## src/rtl/fetch_pkg.sv

```systemverilog
// Shared types and constants for the instruction-fetch front end.
package fetch_pkg;

  localparam logic [31:0] NOP_INSTR = 32'h0000_0013;

  typedef enum logic {RUN, DRAIN} fetch_state_t;

  typedef struct packed {
    logic [31:0] ir;
    logic [31:0] npc;
  } fetch_entry_t;

endpackage

```

## src/rtl/fetch_fifo.sv

```systemverilog
// Circular buffer with synchronous reset, clear, push, pop, occupancy and head.
// The caller guarantees no push when full and no pop when empty.
module fetch_fifo
  import fetch_pkg::*;
#(
  parameter int  DEPTH = 4,
  parameter type T     = logic [31:0],
  parameter int  CW    = $clog2(DEPTH + 1)
) (
  input  logic          clk,
  input  logic          reset,
  input  logic          clear_i,
  input  logic          push_i,
  input  logic          pop_i,
  input  T              wdata_i,
  output T              head_o,
  output logic [CW-1:0] count_o
);
  localparam int AW = $clog2(DEPTH);

  T              mem_q [DEPTH];
  logic [AW-1:0] rd_q, wr_q;
  logic [CW-1:0] cnt_q;

  always_ff @(posedge clk) begin
    if (reset) begin
      rd_q  <= '0;
      wr_q  <= '0;
      cnt_q <= '0;
    end else if (clear_i) begin
      rd_q  <= '0;
      wr_q  <= '0;
      cnt_q <= '0;
    end else begin
      if (push_i) wr_q <= wr_q + 1'b1;
      if (pop_i)  rd_q <= rd_q + 1'b1;
      cnt_q <= cnt_q + CW'(push_i) - CW'(pop_i);
    end
  end

  // Storage is not reset; entries are only visible through count_o.
  always_ff @(posedge clk) begin
    if (push_i) mem_q[wr_q] <= wdata_i;
  end

  assign head_o  = mem_q[rd_q];
  assign count_o = cnt_q;

endmodule

```

## src/rtl/fetch_prefetch_unit.sv

```systemverilog
// Fetch front end: owns the PC, issues in-order imem requests, buffers responses,
// and drops wrong-path responses after a redirect. FETCH_PERF_EN adds perf counters.
module fetch_prefetch_unit
  import fetch_pkg::*;
#(
  parameter int          DEPTH    = 4,
  parameter logic [31:0] RESET_PC = 32'h0000_0000
) (
  input  logic        clk,
  input  logic        reset,
  output logic        imem_req_valid,
  input  logic        imem_req_ready,
  output logic [31:0] imem_req_addr,
  input  logic        imem_rsp_valid,
  input  logic [31:0] imem_rsp_data,
  input  logic        redirect_valid,
  input  logic [31:0] redirect_pc,
  input  logic        stall,
  output logic        if_valid,
  output logic [31:0] if_ir,
  output logic [31:0] if_npc
`ifdef FETCH_PERF_EN
  ,
  output logic [31:0] perf_stall_cycles,
  output logic [31:0] perf_flushes
`endif
);
  localparam int CW = $clog2(DEPTH + 1);

  fetch_state_t  state_q, state_d;
  logic [31:0]   pc_q, pc_d;
  logic [CW-1:0] out_q, out_d, disc_q, disc_d;
  logic [CW-1:0] q_count, a_count;
  fetch_entry_t  q_head, q_wdata;
  logic [31:0]   a_head;
  logic          accept, q_push, q_pop;

  // Credit rule: in-flight plus buffered never exceeds DEPTH, so a response always fits.
  assign imem_req_valid = !reset && (state_q == RUN) && !redirect_valid &&
                          (({1'b0, out_q} + {1'b0, q_count}) < (CW + 1)'(DEPTH));
  assign imem_req_addr  = pc_q;
  assign accept         = imem_req_valid && imem_req_ready;

  assign if_valid = (q_count != '0);
  assign if_ir    = if_valid ? q_head.ir  : NOP_INSTR;
  assign if_npc   = if_valid ? q_head.npc : 32'h0;

  assign q_push  = imem_rsp_valid && !redirect_valid && (disc_q == '0);
  assign q_pop   = if_valid && !stall && !redirect_valid;
  assign q_wdata = '{ir: imem_rsp_data, npc: a_head + 32'd4};

  always_comb begin
    out_d   = out_q + CW'(accept) - CW'(imem_rsp_valid);
    pc_d    = accept ? pc_q + 32'd4 : pc_q;
    disc_d  = disc_q;
    state_d = state_q;
    if (redirect_valid) begin
      // Everything still in flight after this cycle's response is wrong-path.
      pc_d    = redirect_pc;
      disc_d  = out_d;
      state_d = (out_d != '0) ? DRAIN : RUN;
    end else begin
      if (imem_rsp_valid && (disc_q != '0)) disc_d = disc_q - 1'b1;
      if ((state_q == DRAIN) && (disc_d == '0)) state_d = RUN;
    end
  end

  always_ff @(posedge clk) begin
    if (reset) begin
      state_q <= RUN;
      pc_q    <= RESET_PC;
      out_q   <= '0;
      disc_q  <= '0;
    end else begin
      state_q <= state_d;
      pc_q    <= pc_d;
      out_q   <= out_d;
      disc_q  <= disc_d;
    end
  end

  fetch_fifo #(.DEPTH(DEPTH), .T(fetch_entry_t)) u_queue (
    .clk     (clk),
    .reset   (reset),
    .clear_i (redirect_valid),
    .push_i  (q_push),
    .pop_i   (q_pop),
    .wdata_i (q_wdata),
    .head_o  (q_head),
    .count_o (q_count)
  );

  // Request addresses, popped by every response (dropped ones included) to recover npc.
  fetch_fifo #(.DEPTH(DEPTH), .T(logic [31:0])) u_inflight (
    .clk     (clk),
    .reset   (reset),
    .clear_i (1'b0),
    .push_i  (accept),
    .pop_i   (imem_rsp_valid),
    .wdata_i (imem_req_addr),
    .head_o  (a_head),
    .count_o (a_count)
  );

  always_ff @(posedge clk) begin
    if (!reset) begin
      assert (!(imem_rsp_valid && (out_q == '0)));
      assert (a_count == out_q);
    end
  end

`ifdef FETCH_PERF_EN
  logic [31:0] perf_stall_q, perf_flush_q;

  always_ff @(posedge clk) begin
    if (reset) begin
      perf_stall_q <= '0;
      perf_flush_q <= '0;
    end else begin
      if (if_valid && stall && (perf_stall_q != '1)) perf_stall_q <= perf_stall_q + 32'd1;
      if (redirect_valid && (perf_flush_q != '1))    perf_flush_q <= perf_flush_q + 32'd1;
    end
  end

  assign perf_stall_cycles = perf_stall_q;
  assign perf_flushes      = perf_flush_q;
`endif

endmodule

```

## config.mk

```make
export PLATFORM = asap7
export DESIGN_NAME = fetch_prefetch_unit
export DESIGN_NICKNAME = d
export VERILOG_FILES = /design/src/rtl/fetch_pkg.sv /design/src/rtl/fetch_fifo.sv /design/src/rtl/fetch_prefetch_unit.sv
export SDC_FILE = /design/constraint.sdc
export NUM_CORES = 1
export LEC_CHECK = 0
export BUFFER_PORTS_ARGS = -buffer_cell BUFx2_ASAP7_75t_R
export CAP_MARGIN = 10
export CORE_MARGIN = 1
export CORE_UTILIZATION = 30
export CORNER = TC
export CTS_CLUSTER_SIZE = 30
export DETAILED_ROUTE_END_ITERATION = 8
export PLACE_DENSITY = 0.59
export RECOVER_POWER = 25
export SETUP_SLACK_MARGIN = 10.0
export SYNTH_ARGS = -nofsm -noshare
export SYNTH_HDL_FRONTEND = slang
export SYNTH_SLANG_ARGS = --single-unit
```

## constraint.sdc

```tcl
# times in ps, capacitances in fF
create_clock -name clk -period 575 [get_ports clk]
set_clock_uncertainty 10 [all_clocks]
set_input_delay 57.5 -clock clk [delete_from_list [all_inputs] [get_ports clk]]
set_output_delay 57.5 -clock clk [all_outputs]
set_load 5 [all_outputs]
```

## asap7_excerpts/config.mk

```make
# From asap7/config.mk (excerpt)
# A value set with ?= is a default, which the design's own settings replace.
export DONT_USE_CELLS          = *x1p*_ASAP7* *xp*_ASAP7*
export DONT_USE_CELLS          += SDF* ICG*
export PLACE_DENSITY ?= 0.60
export MIN_ROUTING_LAYER       ?= M2
export MIN_CLK_ROUTING_LAYER   ?= M4
export MAX_ROUTING_LAYER       ?= M7
```

## asap7_excerpts/tech.lef

```lef
# From asap7/lef/asap7_tech_1x_201209.lef (excerpt)
LAYER M2
  TYPE ROUTING ;
  DIRECTION HORIZONTAL ;
  WIDTH 0.018 ;
  PITCH 0.045 0.036 ;
END M2
LAYER M3
  TYPE ROUTING ;
  DIRECTION VERTICAL ;
  PITCH 0.036 ;
  WIDTH 0.018 ;
END M3
LAYER M4
  TYPE ROUTING ;
  DIRECTION HORIZONTAL ;
  PITCH 0.048 ;
  WIDTH 0.024 ;
END M4
LAYER M5
  TYPE ROUTING ;
  DIRECTION VERTICAL ;
  PITCH 0.048 ;
  WIDTH 0.024 ;
END M5
LAYER M6
  TYPE ROUTING ;
  DIRECTION HORIZONTAL ;
  PITCH 0.064 ;
  WIDTH 0.032 ;
END M6
LAYER M7
  TYPE ROUTING ;
  DIRECTION VERTICAL ;
  PITCH 0.064 ;
  WIDTH 0.032 ;
  TYPE ROUTING ;
  DIRECTION VERTICAL ;
END M7
# From asap7/lef/asap7sc7p5t_28_R_1x_220121a.lef (excerpt)
SITE asap7sc7p5t
  CLASS CORE ;
  SIZE 0.054 BY 0.270 ;
END asap7sc7p5t
```

## asap7_excerpts/setRC.tcl

```tcl
# From asap7/setRC.tcl (excerpt)
# Resistance in kohm and capacitance in fF, per um of wire. Final timing uses extracted values instead.
set_layer_rc -layer M2 -resistance 4.62311E-02 -capacitance 1.84542E-01
set_layer_rc -layer M3 -resistance 3.63251E-02 -capacitance 1.53955E-01
set_layer_rc -layer M4 -resistance 2.03083E-02 -capacitance 1.89434E-01
set_layer_rc -layer M5 -resistance 1.93005E-02 -capacitance 1.71593E-01
set_layer_rc -layer M6 -resistance 1.18619E-02 -capacitance 1.76146E-01
set_layer_rc -layer M7 -resistance 1.25311E-02 -capacitance 1.47030E-01
set_wire_rc -signal -resistance 3.23151E-02 -capacitance 1.73323E-01
set_wire_rc -clock -resistance 5.13971E-02 -capacitance 1.44549E-01
```

## asap7_excerpts/cells.lib

```liberty
/* Parts of the Liberty data used for synthesis and timing (excerpt, values as in the source).
   Cells: for some kinds of gate, the type with the most instances after synthesis (run 1). It also
   covers part of the worst setup path after synthesis (run 1). Some of that path's arcs have their
   delay table, with only the index points near the path's slews and loads. Where several tables fit
   an arc's edges, the slowest sets its delay; tables that set no delay on this path are left out.
   Further tables are examples, with their first few index points only. All files have the units and
   conditions of the first. Everything else is left out. */
/* asap7/lib/NLDM/asap7sc7p5t_AO_RVT_TT_nldm_211120.lib.gz */
library (asap7sc7p5t_AO_RVT_TT_nldm_211120) {
  delay_model : table_lookup;
  capacitive_load_unit (1,ff);
  leakage_power_unit : "1pW";
  time_unit : "1ps";
  voltage_unit : "1V";
  input_threshold_pct_fall : 50;
  input_threshold_pct_rise : 50;
  nom_temperature : 25;
  nom_voltage : 0.7;
  output_threshold_pct_fall : 50;
  output_threshold_pct_rise : 50;
  slew_lower_threshold_pct_fall : 10;
  slew_lower_threshold_pct_rise : 10;
  slew_upper_threshold_pct_fall : 90;
  slew_upper_threshold_pct_rise : 90;
  operating_conditions (PVT_0P7V_25C) {
    process : 1;
    temperature : 25;
    voltage : 0.7;
  }
  cell (AO21x1_ASAP7_75t_R) {
    area : 0.08748;
    leakage_power () {
      value : 121.333;
    }
    pin (Y) {
      direction : output;
      function : "(A1 * A2) + (B)";
    }
    pin (A1) {
      direction : input;
      capacitance : 0.556025;
      rise_capacitance : 0.556025;
      fall_capacitance : 0.547479;
    }
    pin (A2) {
      direction : input;
      capacitance : 0.57002;
      rise_capacitance : 0.57002;
      fall_capacitance : 0.56961;
    }
    pin (B) {
      direction : input;
      capacitance : 0.570737;
      rise_capacitance : 0.56451;
      fall_capacitance : 0.570737;
    }
  }
}
/* asap7/lib/NLDM/asap7sc7p5t_INVBUF_RVT_TT_nldm_220122.lib.gz */
library (asap7sc7p5t_INVBUF_RVT_TT_nldm_211120) {
  lu_table_template (delay_template_7x7_x1) {
    variable_1 : input_net_transition;
    variable_2 : total_output_net_capacitance;
  }
  cell (BUFx2_ASAP7_75t_R) {
    area : 0.0729;
    pin (Y) {
      direction : output;
      function : "A";
      timing () {
        related_pin : "A";
        timing_sense : positive_unate;
        timing_type : combinational;
        cell_fall (delay_template_7x7_x1) {
          index_1 ("5, 10");
          index_2 ("1.44, 2.88, 5.76, 11.52");
          values ( \
            "18.469, 21.5177, 26.7805, 36.4587", \
            "20.1543, 23.2247, 28.4881, 38.1668" \
          );
        }
      }
    }
    pin (A) {
      direction : input;
      capacitance : 0.534279;
      rise_capacitance : 0.534279;
      fall_capacitance : 0.53423;
    }
  }
}
/* asap7/lib/NLDM/asap7sc7p5t_OA_RVT_TT_nldm_211120.lib.gz */
library (asap7sc7p5t_OA_RVT_TT_nldm_211120) {
  lu_table_template (delay_template_7x7_x1) {
    variable_1 : input_net_transition;
    variable_2 : total_output_net_capacitance;
  }
  cell (OA21x2_ASAP7_75t_R) {
    area : 0.10206;
    pin (Y) {
      direction : output;
      function : "(A1 * B) + (A2 * B)";
      timing () {
        related_pin : "A2";
        timing_sense : positive_unate;
        timing_type : combinational;
        cell_fall (delay_template_7x7_x1) {
          index_1 ("10, 20");
          index_2 ("1.44, 2.88");
          values ( \
            "25.1128, 28.5773", \
            "28.2634, 31.7266" \
          );
        }
      }
    }
    pin (A1) {
      direction : input;
      capacitance : 0.554684;
      rise_capacitance : 0.547145;
      fall_capacitance : 0.554684;
    }
    pin (A2) {
      direction : input;
      capacitance : 0.584891;
      rise_capacitance : 0.583924;
      fall_capacitance : 0.584891;
    }
    pin (B) {
      direction : input;
      capacitance : 0.572654;
      rise_capacitance : 0.572654;
      fall_capacitance : 0.565111;
    }
  }
}
/* asap7/lib/NLDM/asap7sc7p5t_SEQ_RVT_TT_nldm_220123.lib */
library (asap7sc7p5t_SEQ_RVT_TT_nldm_220123) {
  power_lut_template (passive_power_template_7x1) {
    variable_1 : input_transition_time;
  }
  cell (DFFHQNx1_ASAP7_75t_R) {
    area : 0.2916;
    leakage_power () {
      value : 229.737;
    }
    pin (QN) {
      direction : output;
      function : "IQN";
    }
    pin (CLK) {
      direction : input;
      capacitance : 0.474736;
      rise_capacitance : 0.474467;
      fall_capacitance : 0.474736;
      internal_power () {
        when : "(!D * !QN)";
        fall_power (passive_power_template_7x1) {
          index_1 ("5, 10");
          values ( \
            "0.573837, 0.570405" \
          );
        }
      }
    }
    pin (D) {
      direction : input;
      capacitance : 0.558822;
      rise_capacitance : 0.558822;
      fall_capacitance : 0.555706;
    }
    ff (IQN,IQNN) {
      clocked_on : "CLK";
      next_state : "!D";
    }
  }
}
/* asap7/lib/NLDM/asap7sc7p5t_SIMPLE_RVT_TT_nldm_211120.lib.gz */
library (asap7sc7p5t_SIMPLE_RVT_TT_nldm_211120) {
  lu_table_template (delay_template_7x7_x1) {
    variable_1 : input_net_transition;
    variable_2 : total_output_net_capacitance;
  }
  power_lut_template (power_template_7x7_x1) {
    variable_1 : input_transition_time;
    variable_2 : total_output_net_capacitance;
  }
  cell (FAx1_ASAP7_75t_R) {
    area : 0.20412;
    pin (CON) {
      direction : output;
      function : "(!A * !B) + (!A * !CI) + (!B * !CI)";
      timing () {
        related_pin : "CI";
        timing_sense : negative_unate;
        timing_type : combinational;
        when : "(A * !B)";
        cell_fall (delay_template_7x7_x1) {
          index_1 ("10, 20, 40");
          index_2 ("0.72, 1.44");
          values ( \
            "15.781, 20.0678", \
            "18.8853, 23.1991", \
            "24.4416, 29.6789" \
          );
        }
      }
    }
    pin (SN) {
      direction : output;
      function : "(A * B * !CI) + (A * !B * CI) + (!A * B * CI) + (!A * !B * !CI)";
    }
    pin (A) {
      direction : input;
      capacitance : 1.82696;
      rise_capacitance : 1.82329;
      fall_capacitance : 1.82696;
    }
    pin (B) {
      direction : input;
      capacitance : 1.99671;
      rise_capacitance : 1.99586;
      fall_capacitance : 1.99671;
    }
    pin (CI) {
      direction : input;
      capacitance : 1.49446;
      rise_capacitance : 1.4923;
      fall_capacitance : 1.49446;
    }
  }
  cell (NAND2x1_ASAP7_75t_R) {
    area : 0.08748;
    leakage_power () {
      value : 91.2355;
    }
    pin (Y) {
      direction : output;
      function : "(!A) + (!B)";
      internal_power () {
        related_pin : "B";
        rise_power (power_template_7x7_x1) {
          index_1 ("5, 10");
          index_2 ("0.72, 1.44");
          values ( \
            "0.193895, 0.201608", \
            "0.186267, 0.19231" \
          );
        }
      }
    }
    pin (A) {
      direction : input;
      capacitance : 0.990183;
      rise_capacitance : 0.990183;
      fall_capacitance : 0.953971;
    }
    pin (B) {
      direction : input;
      capacitance : 0.990331;
      rise_capacitance : 0.988843;
      fall_capacitance : 0.990331;
    }
  }
  cell (NOR2x1_ASAP7_75t_R) {
    area : 0.08748;
    pin (Y) {
      direction : output;
      function : "(!A * !B)";
      timing () {
        related_pin : "B";
        timing_sense : negative_unate;
        timing_type : combinational;
        cell_rise (delay_template_7x7_x1) {
          index_1 ("10, 20, 40");
          index_2 ("0.72, 1.44, 2.88");
          values ( \
            "9.71345, 12.7294, 18.3724", \
            "12.2779, 15.8252, 21.623", \
            "15.6756, 20.4139, 27.8606" \
          );
        }
      }
    }
    pin (A) {
      direction : input;
      capacitance : 1.00136;
      rise_capacitance : 0.963743;
      fall_capacitance : 1.00136;
    }
    pin (B) {
      direction : input;
      capacitance : 1.01718;
      rise_capacitance : 1.01718;
      fall_capacitance : 1.01471;
    }
  }
  cell (XOR2x2_ASAP7_75t_R) {
    area : 0.16038;
    pin (Y) {
      direction : output;
      function : "(A * !B) + (!A * B)";
      timing () {
        related_pin : "B";
        timing_sense : negative_unate;
        timing_type : combinational;
        when : "A";
        cell_rise (delay_template_7x7_x1) {
          index_1 ("10, 20, 40, 80");
          index_2 ("1.44, 2.88, 5.76");
          values ( \
            "34.2749, 38.0655, 44.5554", \
            "37.7394, 41.5295, 48.0387", \
            "43.6157, 47.4716, 53.9766", \
            "52.0016, 55.7896, 62.2897" \
          );
        }
      }
    }
    pin (A) {
      direction : input;
      capacitance : 0.920837;
      rise_capacitance : 0.839147;
      fall_capacitance : 0.920837;
    }
    pin (B) {
      direction : input;
      capacitance : 0.972031;
      rise_capacitance : 0.972031;
      fall_capacitance : 0.964337;
    }
  }
}
```

**After elaboration in Yosys (flattened, before gate mapping)**

Memories as Yosys holds them, arrays and structs flattened. A register that Yosys moved wholly into a read port is not among the register bits.
Cells that the tools add are included.

- Equality and inequality tests: 0
- Bitwise gates (word level): 1
- Divide/modulo/power cells: 0
- Reduce and logical (&&, ||, !) cells: 21
- Muxes and demuxes: 18
- Add/sub/neg operators: 12
- Magnitude comparators: 1
- $mul: 0
- Shift operators: 0

Operators with widths:

| cell | number |
|---|---|
| two-way mux 32 bit | 4 |
| adder 32 x 3 -> 32 bit (second input constant) | 2 |
| logical AND 1 bit | 10 |
| two-way mux 3 bit | 3 |
| nonzero test 3 bit | 3 |
| adder 2 x 1 -> 2 bit (second input constant) | 4 |
| two-way mux 2 bit | 4 |
| two-way mux 1 bit | 7 |
| adder 3 x 1 -> 3 bit | 2 |
| zero test 3 bit | 2 |
| subtractor 3 x 1 -> 3 bit | 2 |
| adder 3 x 3 -> 4 bit | 1 |
| < comparator 4 x 3 -> 1 bit (second input constant) | 1 |
| nonzero test 2 bit | 2 |
| zero test 1 bit | 3 |
| subtractor 3 x 1 -> 3 bit (second input constant) | 1 |
| OR reduction 2 bit | 1 |
| NOT 1 bit | 1 |

- Input bits: 70
- Memories: 2
- Output and inout bits: 98
- Flip-flop bits (word level): 50
- Bits in writable memories: 384
- Bits in latches: 0
- ROM bits: 0
- Logic and storage cells: 64

Memories:

| memory | depth | width | rd ports | clocked after Yosys merged registers in | wr ports | RTL line | text |
|---|---|---|---|---|---|---|---|
| u_queue.mem_q | 4 | 64 | 1 | 1 | 1 | fetch_fifo.sv:21 | `T mem_q [DEPTH];` |
| u_inflight.mem_q | 4 | 32 | 1 | 1 | 1 | fetch_fifo.sv:21 |  |

**Depth between registers and ports, before layout**

Gate-level depths: netlist (run 1).

- Depth after elaboration: 10
- Mapped depth: 12
- Mapped depth without buffers: 10

**Hierarchy**

A second synthesis (run 1) with hierarchy kept.

- Cells, all modules: 2,656
- Area total of the unflattened synthesis: 326.271 um^2

By module, submodules not included:

| module | sequential area each (um^2) | cells each | times used | area each (um^2) |
|---|---|---|---|---|
| fetch_fifo (u_queue) | 77.274 | 1,458 | 1 | 181.331 |
| fetch_fifo (u_inflight) | 39.949 | 748 | 1 | 93.254 |
| fetch_prefetch_unit | 11.372 | 450 | 1 | 51.686 |

**Worst setup path before layout (run 1)**

No wires, ideal clock.

- Path type: input port to flip-flop
- From: in redirect_valid
- To: reg disc_q[2]
- Arrival time: 384.0 ps
- Required time: 544.7 ps
- Setup time: 20.3 ps
- Path slack: 160.8 ps
- Cell stages on the path: 12
- Path buffers: 2
- Cell sequence: BUFx2 -> NOR2x1 -> OA211x2 -> BUFx3 -> AND2x2 -> XNOR2x2 -> NOR2x1 -> FAx1 -> XOR2x2 -> XNOR2x2 -> OA21x2 -> NOR2x1

- Longest elaborated chain between the ends: 7

Ends and longest elaborated chain:

| what | RTL line | text |
|---|---|---|
| start: declaration | fetch_prefetch_unit.sv:16 | `input logic redirect_valid,` |
| zero test 1 bit | fetch_prefetch_unit.sv:39 | `assign imem_req_valid = !reset && (state_q == RUN) && !redirect_valid &&` |
| logical AND 1 bit (2 in series) | fetch_prefetch_unit.sv:39 |  |
| net imem_req_valid | fetch_prefetch_unit.sv:11 | `output logic imem_req_valid,` |
| logical AND 1 bit | fetch_prefetch_unit.sv:42 | `assign accept = imem_req_valid && imem_req_ready;` |
| adder 3 x 1 -> 3 bit | fetch_prefetch_unit.sv:53 | `out_d = out_q + CW'(accept) - CW'(imem_rsp_valid);` |
| subtractor 3 x 1 -> 3 bit | fetch_prefetch_unit.sv:53 |  |
| two-way mux 3 bit | fetch_prefetch_unit.sv:57 | `if (redirect_valid) begin` |
| end signal: assignment | fetch_prefetch_unit.sv:78 | `disc_q <= disc_d;` |
| end: declaration | fetch_prefetch_unit.sv:32 | `logic [CW-1:0] out_q, out_d, disc_q, disc_d;` |

The timed path passes the listed nets, and every way through them passes these cells.
A chain may end at the register's enable or synchronous reset.

**Cells and area after synthesis (run 1), for the excerpt's cell types**

Instances and area:

| cell type | number | total area (um^2) |
|---|---|---|
| DFFHQNx1 | 438 | 127.721 |
| NAND2x1 | 333 | 29.131 |
| AO21x1 | 256 | 22.395 |
| OA21x2 | 231 | 23.576 |
| BUFx2 | 163 | 11.883 |
| NOR2x1 | 149 | 13.035 |
| XOR2x2 | 8 | 1.283 |
| FAx1 | 2 | 0.408 |
| other types (34) | 839 | 81.400 |
| total | 2,419 | 310.831 |

**Cell delays on the worst setup path before layout (run 1)**

No wires, ideal clock.

- Path type: input port to flip-flop
- Arrival at the input port: 57.5 ps

Arc by arc:

| cell type | arc | transitions | input slew (ps) | fanout | load (fF) | cell delay (ps) | output arrival (ps) |
|---|---|---|---|---|---|---|---|
| BUFx2 | A -> Y | fall -> fall | 0.0 | 10 | 5.68 | 24.9 | 82.4 |
| NOR2x1 | A -> Y | fall -> rise | 23.4 | 6 | 3.07 | 24.0 | 106.4 |
| OA211x2 | B -> Y | rise -> rise | 32.5 | 1 | 0.63 | 31.2 | 137.6 |
| BUFx3 | A -> Y | rise -> rise | 11.1 | 6 | 8.21 | 27.4 | 165.0 |
| AND2x2 | B -> Y | rise -> rise | 28.0 | 7 | 4.23 | 32.7 | 197.7 |
| XNOR2x2 | B -> Y | rise -> fall | 23.9 | 2 | 1.85 | 40.0 | 237.8 |
| NOR2x1 | B -> Y | fall -> rise | 13.4 | 1 | 1.49 | 14.0 | 251.8 |
| FAx1 | CI -> CON | rise -> fall | 20.7 | 1 | 0.96 | 20.6 | 272.4 |
| XOR2x2 | B -> Y | fall -> rise | 30.2 | 1 | 0.94 | 39.4 | 311.8 |
| XNOR2x2 | B -> Y | rise -> fall | 11.1 | 3 | 2.14 | 37.7 | 349.4 |
| OA21x2 | A2 -> Y | fall -> fall | 14.4 | 1 | 1.01 | 25.5 | 374.9 |
| NOR2x1 | B -> Y | fall -> rise | 10.0 | 1 | 0.56 | 9.0 | 384.0 |

- Arrival time: 384.0 ps
- Required time: 544.7 ps
- Path slack: 160.8 ps

==> results of run 1 <==
## flip-flops by register name (all words and copies together), names as in the netlist, named ones only
signal	cells
u_queue.mem_q	256
u_inflight.mem_q	128
imem_req_addr	32
disc_q	3
out_q	3
u_queue.count_o	3
u_inflight.rd_q	2
u_inflight.wr_q	2
u_queue.rd_q	2
u_queue.wr_q	2
state_q	1
## stage by stage
step | total power, mW | area (µm²) | setup slack, ps
floorplan | 2.28 | 311 | 161
global placement | 2.38 | 322 | 110
detailed placement | 2.38 | 322 | 105
CTS | 3.11 | 345 | 81.5
global route | 3.19 | 344 | 42.7
finish | 3.10 | 344 | 62.6
## worst max-delay path, stage by stage (launching register included)
cell and delay [ps]:
DFFHQNx3 106, BUFx2 77, AND2x2 46, AO211x2 24, AO222x2 44, NOR3x1 67
AND3x1 52, AO21x1 33, AO22x2 27
## repair_timing
| item | 4_1_cts | 5_1_grt |
|---|---|---|
| endpoints found under the setup margin | 0 | 0 |
| resized for setup | 0 | 0 |
| endpoints found under the hold margin | 163 | 1 |
| setup buffers | 0 | 0 |
| hold buffers | 151 | 1 |
## where the power goes
group / leakage [nW] / internal (mW) / switching (mW)
clock: 17.3 / 0.386 / 0.341
sequential: 97.6 / 1.28 / 0.165
combinational: 207 / 0.539 / 0.389
total: 322 / 2.20 / 0.894
## layout make-up
type,count,area (µm²)
repair buffers,350,26.4
well taps,296,8.63
fillers,4758,679
multi-input cells,1576,160
flip-flops and latches,438,128
clock inverters,8,1.78
clock buffers,40,10.4
inverters,224,9.87
## layout by cell type (no fill, tap or decap), types with 9 or more instances in the layout
cell type and instances:
BUFx16f 24, OA31x2 10, OR3x1 38, XNOR2x2 30, NAND2x1 333, AND4x1 10
AO211x2 24, BUFx3 13, BUFx2 332, NOR2x1 149, DFFHQNx1 435, AOI211x1 11
AND3x1 31, OR2x2 23, AO21x1 256, OA211x2 171, OA21x2 231, INVx1 220
AND2x2 174, AO22x1 9, AOI21x1 9
## metal layers
layer  global-route usage (%)  vias up
M1                          -     8420
M2                       18.7    11500
M3                       12.6      793
M4                       1.59       91
M5                      0.623        0
M6                          0        0
M7                          0        -
## logic make-up (layout without fill, tap and decap cells)
| logic type | count (synthesis) | count (layout) | synth area share, % |
|---|---|---|---|
| AOI/OAI and AO/OA | 758 | 758 | 27.0 |
| and+or+nand+nor | 776 | 776 | 22.2 |
| buffers and inverters | 405 | 622 | 7.57 |
| adders and majority gates | 2 | 2 | 0.131 |
| DFF | 438 | 438 | 41.1 |
| xor gates and xnor gates | 40 | 40 | 2.07 |
## final timing paths
check / end / slack, ps / cells past startpoint
worst max-delay path: u_queue.mem_q[2][27]$_DFFE_PP_ / 63 / 8
worst min-delay path: imem_req_addr[29]$_SDFFE_PP0P_ / 6 / 5
worst max register to register: u_queue.mem_q[2][27]$_DFFE_PP_ / 63 / 8
worst min register to register: u_queue.mem_q[2][49]$_DFFE_PP_ / 55 / 2
==> key figures, run 1 <==
Status
  • Run status: finished with violations
  • Violated checks: slew limit

Synth
  • Register bit total from synthesis: between 400 and 500
  • Yosys top cell area share: roughly 40%
  • Yosys cell types: 42
  • Synth area leaders: DFFHQNx1 (41%), NAND2x1 (9.4%), OA21x2 (7.6%)
  • Asr flop ratio synth: 0%
  • Count leader, synth: DFFHQNx1
  • Net count after synthesis: approximately 2500
  • Synth area leader: DFFHQNx1
  • Top_reg_cell synth: DFFHQNx1
  • Register area share after synthesis: between 40% and 50%
  • Post-Syn Area: 311 µm²
  • Ys Warns: 1
  • Mean Syn Cell Area: about 0.13 µm²
  • Post-synthesis cell count: about 2400
  • Top cells by count, synth: DFFHQNx1 (438), NAND2x1 (333), AO21x1 (256), OA21x2 (231), INVx1 (222)

Detailed routing
  • WL final: roughly 6900 µm
  • Drt first pass iters: 4
  • Vias: 20800
  • Vias per std cell: slightly above 7
  • Highest metal used: M5
  • DR DRC count: 0
  • Drt initial violations: 352
  • DR WL/cell: roughly 2.3 µm
  • Detail Route Antenna Nets: 0
  • M3 WL: around 3000 µm
  • DR WL M4: just over 500 µm
  • M2 Routed Length: 3280 µm

Timing
  • # setup viols final: 0
  • Fmax: 1.95 GHz
  • Worst Tran Pin Value: between 300 and 400 ps
  • Fin. max-slew vios: 75
  • Final hold vios: 0
  • Post-layout min period: 512 ps
  • Hold slack final: roughly 6 ps
  • Total negative setup slack: 0 ps
  • Fin crit share: between 80% and 90%
  • Unrepaired setup endpoints after global routing: false
  • Worst rel slew slack: -21.3%

CTS
  • CTS H-tree lvls: 1
  • CTS Buf Count: 26
  • CTS tree: built
  • Clk pin slew, worst setup/hold paths: 18 ps
  • Latest clock arrival within the worst-skew pair: a little over 100 ps
  • Clk root buf: BUFx8
  • Clk sinks: between 400 and 500
  • CTS max path bufs: 3

Critical path
  • Data arrival, critical path: approximately 580 ps
  • Critical path data required time: 644 ps
  • Critical Path Fanout Max: 37
  • Critical path startpoint category: register
  • CP Capture Type: register
  • Crit Path Category: register to register

Floorplanning
  • IO Count: 168
  • Die area: between 1000 and 1500 µm²
  • Core ar.: 1020 µm²
  • Initial core utilization: a little under a third
  • Die width: 34.2 µm
  • Rows: 118
  • Die height: 34.2 µm

Finish
  • Post-Layout Cell Count: ~3000
  • Final design utilization: 33.6%
  • Nets: roughly 2700
  • P&R area growth vs syn: 10.8%
  • Share of cells above drive strength 1: 41.7%
  • Inserted Diodes: 0

Global routing
  • Global Route Usage Sum: between 6 and 7%
  • Vias in the first global route: 18200
  • Pin count of the biggest net entering global routing: between 100 and 150
  • GRT overflow: 0
  • First-pass GRT wire length: 10300 µm

Power and ir drop
  • PD cells: 8990 nW/µm²
  • Leak: ~320 nW
  • Peak supply drop: ~0.004 V

Worst hold path
  • Hold_sp: redirect_pc[29]
  • Worst hold path type: input port to register

Placement
  • GP Congestion: approximately 0.53
  • Port bufs: between 150 and 200
  • DP Cell Count: 2732
  • Detailed placement HPWL: ~4500 µm

Job
  • Max-cap violations: 0
(Power assumes the default switching activity.)
==> inputs of run 2 (changes only) <==
--- a/config.mk
+++ b/config.mk
@@ -12,7 +12,7 @@
 export CORNER = TC
 export CTS_CLUSTER_SIZE = 30
 export DETAILED_ROUTE_END_ITERATION = 8
-export PLACE_DENSITY = 0.59
+export PLACE_DENSITY_LB_ADDON = 0.1
 export RECOVER_POWER = 25
 export SETUP_SLACK_MARGIN = 10.0
 export SYNTH_ARGS = -nofsm -noshare
==> key figures, run 2 (synthesized netlist as in run 1, its figures left out) <==
Status
  • Run status: finished clean (was finished with violations)

CTS
  • CTS H-tree lvls: 1 (unchanged)
  • # Post-CTS Setup Buffers: 0 (unchanged)
  • Clk pin slew, worst setup/hold paths: 17 ps (was 18 ps)
  • CTS Buf Count: 28 (was 26)
  • Clk sinks: 438 (unchanged)
  • Post-CTS sizing: 0 (unchanged)
  • Latest clock arrival within the worst-skew pair: 105 ps (was 102 ps)
  • CTS tree: built (unchanged)
  • Clk root buf: BUFx8 (unchanged)
  • CTS max path bufs: 3 (unchanged)
  • Cts hold-fix bufs: 182 (was 151)

Detailed routing
  • Vias: 21100 (was 20800)
  • DR DRC count: 0 (unchanged)
  • Detail Route Antenna Nets: 0 (unchanged)
  • Vias per std cell: 7.09 (was 7.10)
  • Drt initial violations: 390 (was 352)
  • WL final: 7470 µm (was 6870 µm)
  • DR WL/cell: 2.51 µm (was 2.34 µm)
  • Drt first pass iters: 4 (unchanged)

Timing
  • Post-layout min period: 517 ps (was 512 ps)
  • Fin. max-slew vios: 0 (was 75)
  • Fin worst setup slack: 57.7 ps (was 62.6 ps)
  • Unrepaired setup endpoints after global routing: false (unchanged)
  • Worst rel slew slack: 23.6% (was -21.3%)
  • Total negative setup slack: 0 ps (unchanged)
  • Fin crit share: 90.0% (was 89.1%)
  • # setup viols final: 0 (unchanged)
  • Fmax: 1.93 GHz (was 1.95 GHz)
  • Final hold vios: 0 (unchanged)
  • Worst Tran Pin Value: 245 ps (was 388 ps)

Power and ir drop
  • Peak supply drop: 0.00236 V (was 0.00406 V)
  • Comb pwr share: 29.4% (was 30.0%)
  • Seq pwr share: 45.2% (was 46.5%)
  • Clock power share: 25.3% (was 23.5%)
  • Leak: 331 nW (was 322 nW)
  • PD cells: 9150 nW/µm² (was 8990 nW/µm²)
  • Sw Ratio: 28.3% (was 28.9%)
  • Net switching power: 0.902 mW (was 0.894 mW)
  • Cell Int Power: 2.29 mW (was 2.20 mW)

Finish
  • Nets: 2728 (was 2688)
  • Max FFs per register: 256 (unchanged)
  • Share of cells above drive strength 1: 42.6% (was 41.7%)
  • Inserted Diodes: 0 (unchanged)
  • Most common cell after layout, fill and taps aside: DFFHQNx1 (unchanged)
  • Multi-input logic area: 160 µm² (unchanged)
  • FILL cells: 4833 (was 4758)
  • Largest Register: u_queue.mem_q (unchanged)
  • Most frequent cells in the layout: DFFHQNx1 (436), BUFx2 (364), NAND2x1 (333) (was DFFHQNx1 (435), NAND2x1 (333), BUFx2 (332))
  • Sequential Area: 128 µm² (about the same)
  • P&R area growth vs syn: 12.3% (was 10.8%)

Floorplanning
  • IO Count: 168 (unchanged)
  • Die width: 34.2 µm (unchanged)
  • Die area: 1170 µm² (unchanged)
  • Core ar.: 1020 µm² (unchanged)
  • Die height: 34.2 µm (unchanged)
  • Rows: 118 (unchanged)
  • Initial core utilization: 30.4% (unchanged)

Critical path
  • Data arrival, critical path: 588 ps (was 582 ps)
  • Critical Path Fanout Max: 39 (was 37)
  • Critical path startpoint category: register (unchanged)
  • Crit Path Category: register to register (unchanged)
  • CP Capture Type: register (unchanged)
  • Critical path data required time: 646 ps (was 644 ps)

Global routing
  • Grt M2 use: 19.4% (was 18.7%)
  • GRT overflow: 0 (unchanged)
  • Pin count of the biggest net entering global routing: 93 (was 109)
  • Busiest grt layer: M2 (unchanged)
  • M3 usage: 14.7% (was 12.6%)
  • Vias in the first global route: 19400 (was 18200)
  • Global Route Usage Sum: 7.49% (was 6.86%)
  • Grt M4 use: 1.46% (was 1.59%)
  • First-pass GRT wire length: 11100 µm (was 10300 µm)

Placement
  • Detailed placement HPWL: 4840 µm (was 4460 µm)
  • Place WS: 109 ps (was 105 ps)
  • GP Congestion: 0.527 (was 0.530)
  • Port bufs: 167 (unchanged)

Job
  • Max-cap violations: 0 (unchanged)

Worst hold path
  • Hold_sp: imem_rsp_data[8] (was redirect_pc[29])
  • Worst hold path type: input port to register (unchanged)
## run 2: changes by cell type in the layout (fill, tap and decap cells not counted)
cell / previous run / this run
DFFHQNx1: 435 / 436
CKINVDCx5p33: 1 / 0
BUFx4f: 5 / 2
BUFx6f: 8 / 13
BUFx16f: 24 / 26
INVx6: 2 / 0
DFFHQNx3: 2 / 1
BUFx10: 3 / 10
CKINVDCx6p67: 2 / 1
BUFx24: 2 / 4
CKINVDCx10: 1 / 0
BUFx2: 332 / 364
INVx3: 2 / 4
## run 2: worst paths after layout
path | endpoint | slack [ps] | depth (start not counted)
hold reg to reg | u_queue.mem_q[2][61]$_DFFE_PP_ | 55 | 2
setup reg to reg | u_queue.mem_q[1][31]$_DFFE_PP_ | 58 | 8
hold / removal | u_queue.mem_q[0][40]$_DFFE_PP_ | 8 | 4
setup / recovery | u_queue.mem_q[1][31]$_DFFE_PP_ | 58 | 8
## run 2: cell type report
type / instances / area share, %
Multi-Input combinational cell: 1576 / 45.7
Sequential cell: 438 / 36.6
Timing Repair Buffer: 388 / 8.54
Clock buffer: 47 / 3.62
Inverter: 224 / 2.83
Tap cell: 296 / 2.47
Clock inverter: 5 / 0.192
## run 2: power groups by stage
| stage | sequential, mW | clock [mW] | combinational (mW) |
|---|---|---|---|
| finish | 1.44 | 0.809 | 0.939 |
| global route | 1.46 | 0.851 | 0.991 |
| CTS | 1.45 | 0.825 | 0.946 |
| detailed placement | 1.48 | 0 | 0.916 |
| global placement | 1.48 | 0 | 0.913 |
| floorplan | 1.46 | 0 | 0.820 |
## run 2: per-layer routing
metal / wire [µm] / vias up / part of all wire, %
M5: 131 / 0 / 1.8
M3: 3400 / 728 / 46
M2: 3520 / 11700 / 47
M7: 0 / - / 0
M1: - / 8503 / -
M4: 410 / 114 / 5.5
M6: 0 / 0 / 0
## run 2: worst max-delay path: stages, from the launching register on
cell	delay (ps)
DFFHQNx1	116
BUFx2	104
NAND2x1	19
OA211x2	42
AO21x1	44
NAND3x2	38
OR2x2	37
OA31x2	39
OA31x2	32
## run 2: stage by stage
step                power [mW]  area [µm²]  hold slack [ps]  util [%]  instances
global placement          2.39         322             53.1      31.5       2737
global route              3.30         349             1.32      34.1       2974
finish                    3.19         349             7.52      34.1       2974
floorplan                 2.28         311             53.6         -       2419
CTS                       3.22         349          0.00872      34.1       2971
detailed placement        2.39         322             53.9      31.5       2737
==> inputs of run 3 (changes only) <==
--- a/config.mk
+++ b/config.mk
@@ -5,13 +5,13 @@
 export SDC_FILE = /design/constraint.sdc
 export NUM_CORES = 1
 export LEC_CHECK = 0
-export BUFFER_PORTS_ARGS = -buffer_cell BUFx2_ASAP7_75t_R
 export CAP_MARGIN = 10
 export CORE_MARGIN = 1
 export CORE_UTILIZATION = 30
 export CORNER = TC
 export CTS_CLUSTER_SIZE = 30
 export DETAILED_ROUTE_END_ITERATION = 8
+export DONT_BUFFER_PORTS = 1
 export PLACE_DENSITY_LB_ADDON = 0.1
 export RECOVER_POWER = 25
 export SETUP_SLACK_MARGIN = 10.0
==> key figures, run 3 (synthesized netlist as in run 1, its figures left out) <==
Status
  • Run status: finished clean (unchanged)

CTS
  • CTS Buf Count: 27 (was 28)
  • Post-CTS sizing: 0 (unchanged)
  • CTS tree: built (unchanged)
  • Clk root buf: BUFx8 (unchanged)
  • Clk sinks: 438 (unchanged)
  • Clk pin slew, worst setup/hold paths: 27 ps (was 17 ps)
  • CTS max path bufs: 3 (unchanged)
  • CTS H-tree lvls: 1 (unchanged)
  • Latest clock arrival within the worst-skew pair: 108 ps (was 105 ps)

Detailed routing
  • WL final: 7610 µm (was 7470 µm)
  • Drt first pass iters: 4 (unchanged)
  • Detail Route Antenna Nets: 0 (unchanged)
  • Vias: 21000 (was 21100)
  • DR DRC count: 0 (unchanged)
  • Drt initial violations: 344 (was 390)
  • Vias per std cell: 7.20 (was 7.09)
  • DR WL/cell: 2.61 µm (was 2.51 µm)

Power and ir drop
  • Cell Int Power: 2.22 mW (was 2.29 mW)
  • Seq pwr share: 46.3% (was 45.2%)
  • Leak: 321 nW (was 331 nW)
  • Peak supply drop: 0.00244 V (was 0.00236 V)
  • Net switching power: 0.904 mW (was 0.902 mW)
  • Comb pwr share: 30.5% (was 29.4%)
  • Clock power share: 23.2% (was 25.3%)
  • PD cells: 9100 nW/µm² (was 9150 nW/µm²)
  • Sw Ratio: 29.0% (was 28.3%)

Global routing
  • Vias in the first global route: 19400 (about the same)
  • First-pass GRT wire length: 11300 µm (was 11100 µm)
  • Pin count of the biggest net entering global routing: 65 (was 93)
  • GRT overflow: 0 (unchanged)
  • Global Route Usage Sum: 7.66% (was 7.49%)

Floorplanning
  • Die area: 1170 µm² (unchanged)
  • IO Count: 168 (unchanged)
  • Core ar.: 1020 µm² (unchanged)
  • Die height: 34.2 µm (unchanged)
  • Rows: 118 (unchanged)
  • Initial core utilization: 30.4% (unchanged)
  • Die width: 34.2 µm (unchanged)

Timing
  • Final hold vios: 0 (unchanged)
  • Fin. max-slew vios: 0 (unchanged)
  • Post-layout min period: 518 ps (was 517 ps)
  • Total negative setup slack: 0 ps (unchanged)
  • Worst Tran Pin Value: 227 ps (was 245 ps)
  • Fin crit share: 90.0% (about the same)
  • Fmax: 1.93 GHz (about the same)
  • Worst rel slew slack: 29.0% (was 23.6%)
  • Unrepaired setup endpoints after global routing: false (unchanged)
  • Fin worst setup slack: 57.4 ps (was 57.7 ps)
  • # setup viols final: 0 (unchanged)

Critical path
  • Crit path buffers/inverters: 2 (was 1)
  • Crit path cell chain: AND3x1, INVx1, BUFx6f, OA21x2 (was BUFx2, NAND2x1, OA211x2, AO21x1, NAND3x2, OR2x2, OA31x2, OA31x2)
  • Critical Path Fanout Max: 47 (was 39)
  • Slowest stage delay, CP: 99 ps (was 116 ps)
  • CP delay by family, top: buffers and inverters (was compound AO/OA/AOI/OAI gates)
  • Slowest cell on the critical path: INVx1 (was DFFHQNx1)
  • R2r worst-path depth: 7 (was 8)
  • Critical path startpoint category: register (unchanged)
  • CP Capture Type: output port (was register)
  • Critical path data required time: 507 ps (was 646 ps)
  • Worst path depth: 4 (was 8)
  • Crit Path Category: register to output port (was register to register)
  • Data arrival, critical path: 450 ps (was 588 ps)

Worst hold path
  • WHS Path Cells: 4 (unchanged)
  • Worst hold path type: input port to register (unchanged)

Finish
  • P&R area growth vs syn: 10.3% (was 12.3%)
  • Nets: 2674 (was 2728)
  • Inserted Diodes: 0 (unchanged)
  • Max FFs per register: 256 (unchanged)
  • Share of cells above drive strength 1: 41.3% (was 42.6%)
  • Final design utilization: 33.5% (was 34.1%)
  • Largest Register: u_queue.mem_q (unchanged)
  • Most common cell after layout, fill and taps aside: DFFHQNx1 (unchanged)
  • Most frequent cells in the layout: DFFHQNx1 (436), NAND2x1 (333), BUFx2 (307) (was DFFHQNx1 (436), BUFx2 (364), NAND2x1 (333))

Placement
  • Port bufs: 0 (was 167)
  • Place WS: 93.8 ps (was 109 ps)
  • GP Congestion: 0.539 (was 0.527)
  • Detailed placement HPWL: 4990 µm (was 4840 µm)

Job
  • Max-cap violations: 0 (unchanged)
## run 3: cell count changes in the layout (fill, tap and decap cells not counted), moves of 2 or more
cell / before / now
BUFx6f: 13 / 5
BUFx24: 4 / 1
BUFx2: 364 / 307
BUFx16f: 26 / 24
BUFx4f: 2 / 6
BUFx3: 13 / 22
INVx3: 4 / 6
## run 3: what timing repair did
| item | 4_1_cts | 5_1_grt |
|---|---|---|
| hold buffers | 289 | 4 |
| endpoints found under the hold margin | 181 | 4 |
| setup buffers | 0 | 0 |
## run 3: worst paths after layout
kind / end / slack (ps) / startpoint
setup / recovery: if_npc[3] / 57 / u_queue.count_o[1]$_SDFF_PP0_
hold / removal: imem_req_addr[1]$_SDFFE_PP0P_ / 4 / redirect_pc[1]
setup reg to reg: u_queue.mem_q[1][27]$_DFFE_PP_ / 65 / register
hold reg to reg: u_queue.mem_q[2][52]$_DFFE_PP_ / 55 / u_queue.mem_q[2][52]$_DFFE_PP_
## run 3: layout make-up
cell class	count	area, µm²
Clock buffer	42	10.5
Timing Repair Buffer	335	25.8
Fill cell	4881	681
Clock inverter	8	0.729
Sequential cell	438	128
Tap cell	296	8.63
Multi-Input combinational cell	1576	160
Inverter	224	9.86
## run 3: worst min-delay path, delay by kind of cell
kind            cells  cell delay (ps)
compound gates      1               30
buf+inv             3               52
## run 3: power groups by stage
stage	Clock [mW]	Combinational [mW]	Sequential [mW]
after floorplan	0	0.820	1.46
after detailed placement	0	0.889	1.48
after global placement	0	0.882	1.48
after CTS	0.736	0.957	1.45
final	0.723	0.952	1.45
after global routing	0.765	1.01	1.46
## run 3: per-stage QoR
stage / instances / instance area, µm² / total power [mW] / hold slack (ps)
2_1_floorplan: 2419 / 311 / 2.28 / 53.6
3_3_place_gp: 2576 / 310 / 2.36 / 46.3
3_5_place_dp: 2576 / 310 / 2.37 / 45.9
4_1_cts: 2915 / 343 / 3.14 / 0.0808
5_1_grt: 2919 / 343 / 3.23 / 0.970
6_report: 2919 / 343 / 3.12 / 3.66
## run 3: layer usage
metal | up-vias | routed length [µm] | part of all wire (%) | GRT usage, %
M1 | 8392 | - | - | -
M4 | 125 | 524 | 6.9 | 2.04
M6 | 0 | 0 | 0 | 0
M5 | 0 | 181 | 2.4 | 1.25
M2 | 11700 | 3450 | 45 | 19.1
M7 | - | 0 | 0 | 0
M3 | 756 | 3450 | 45 | 15.0
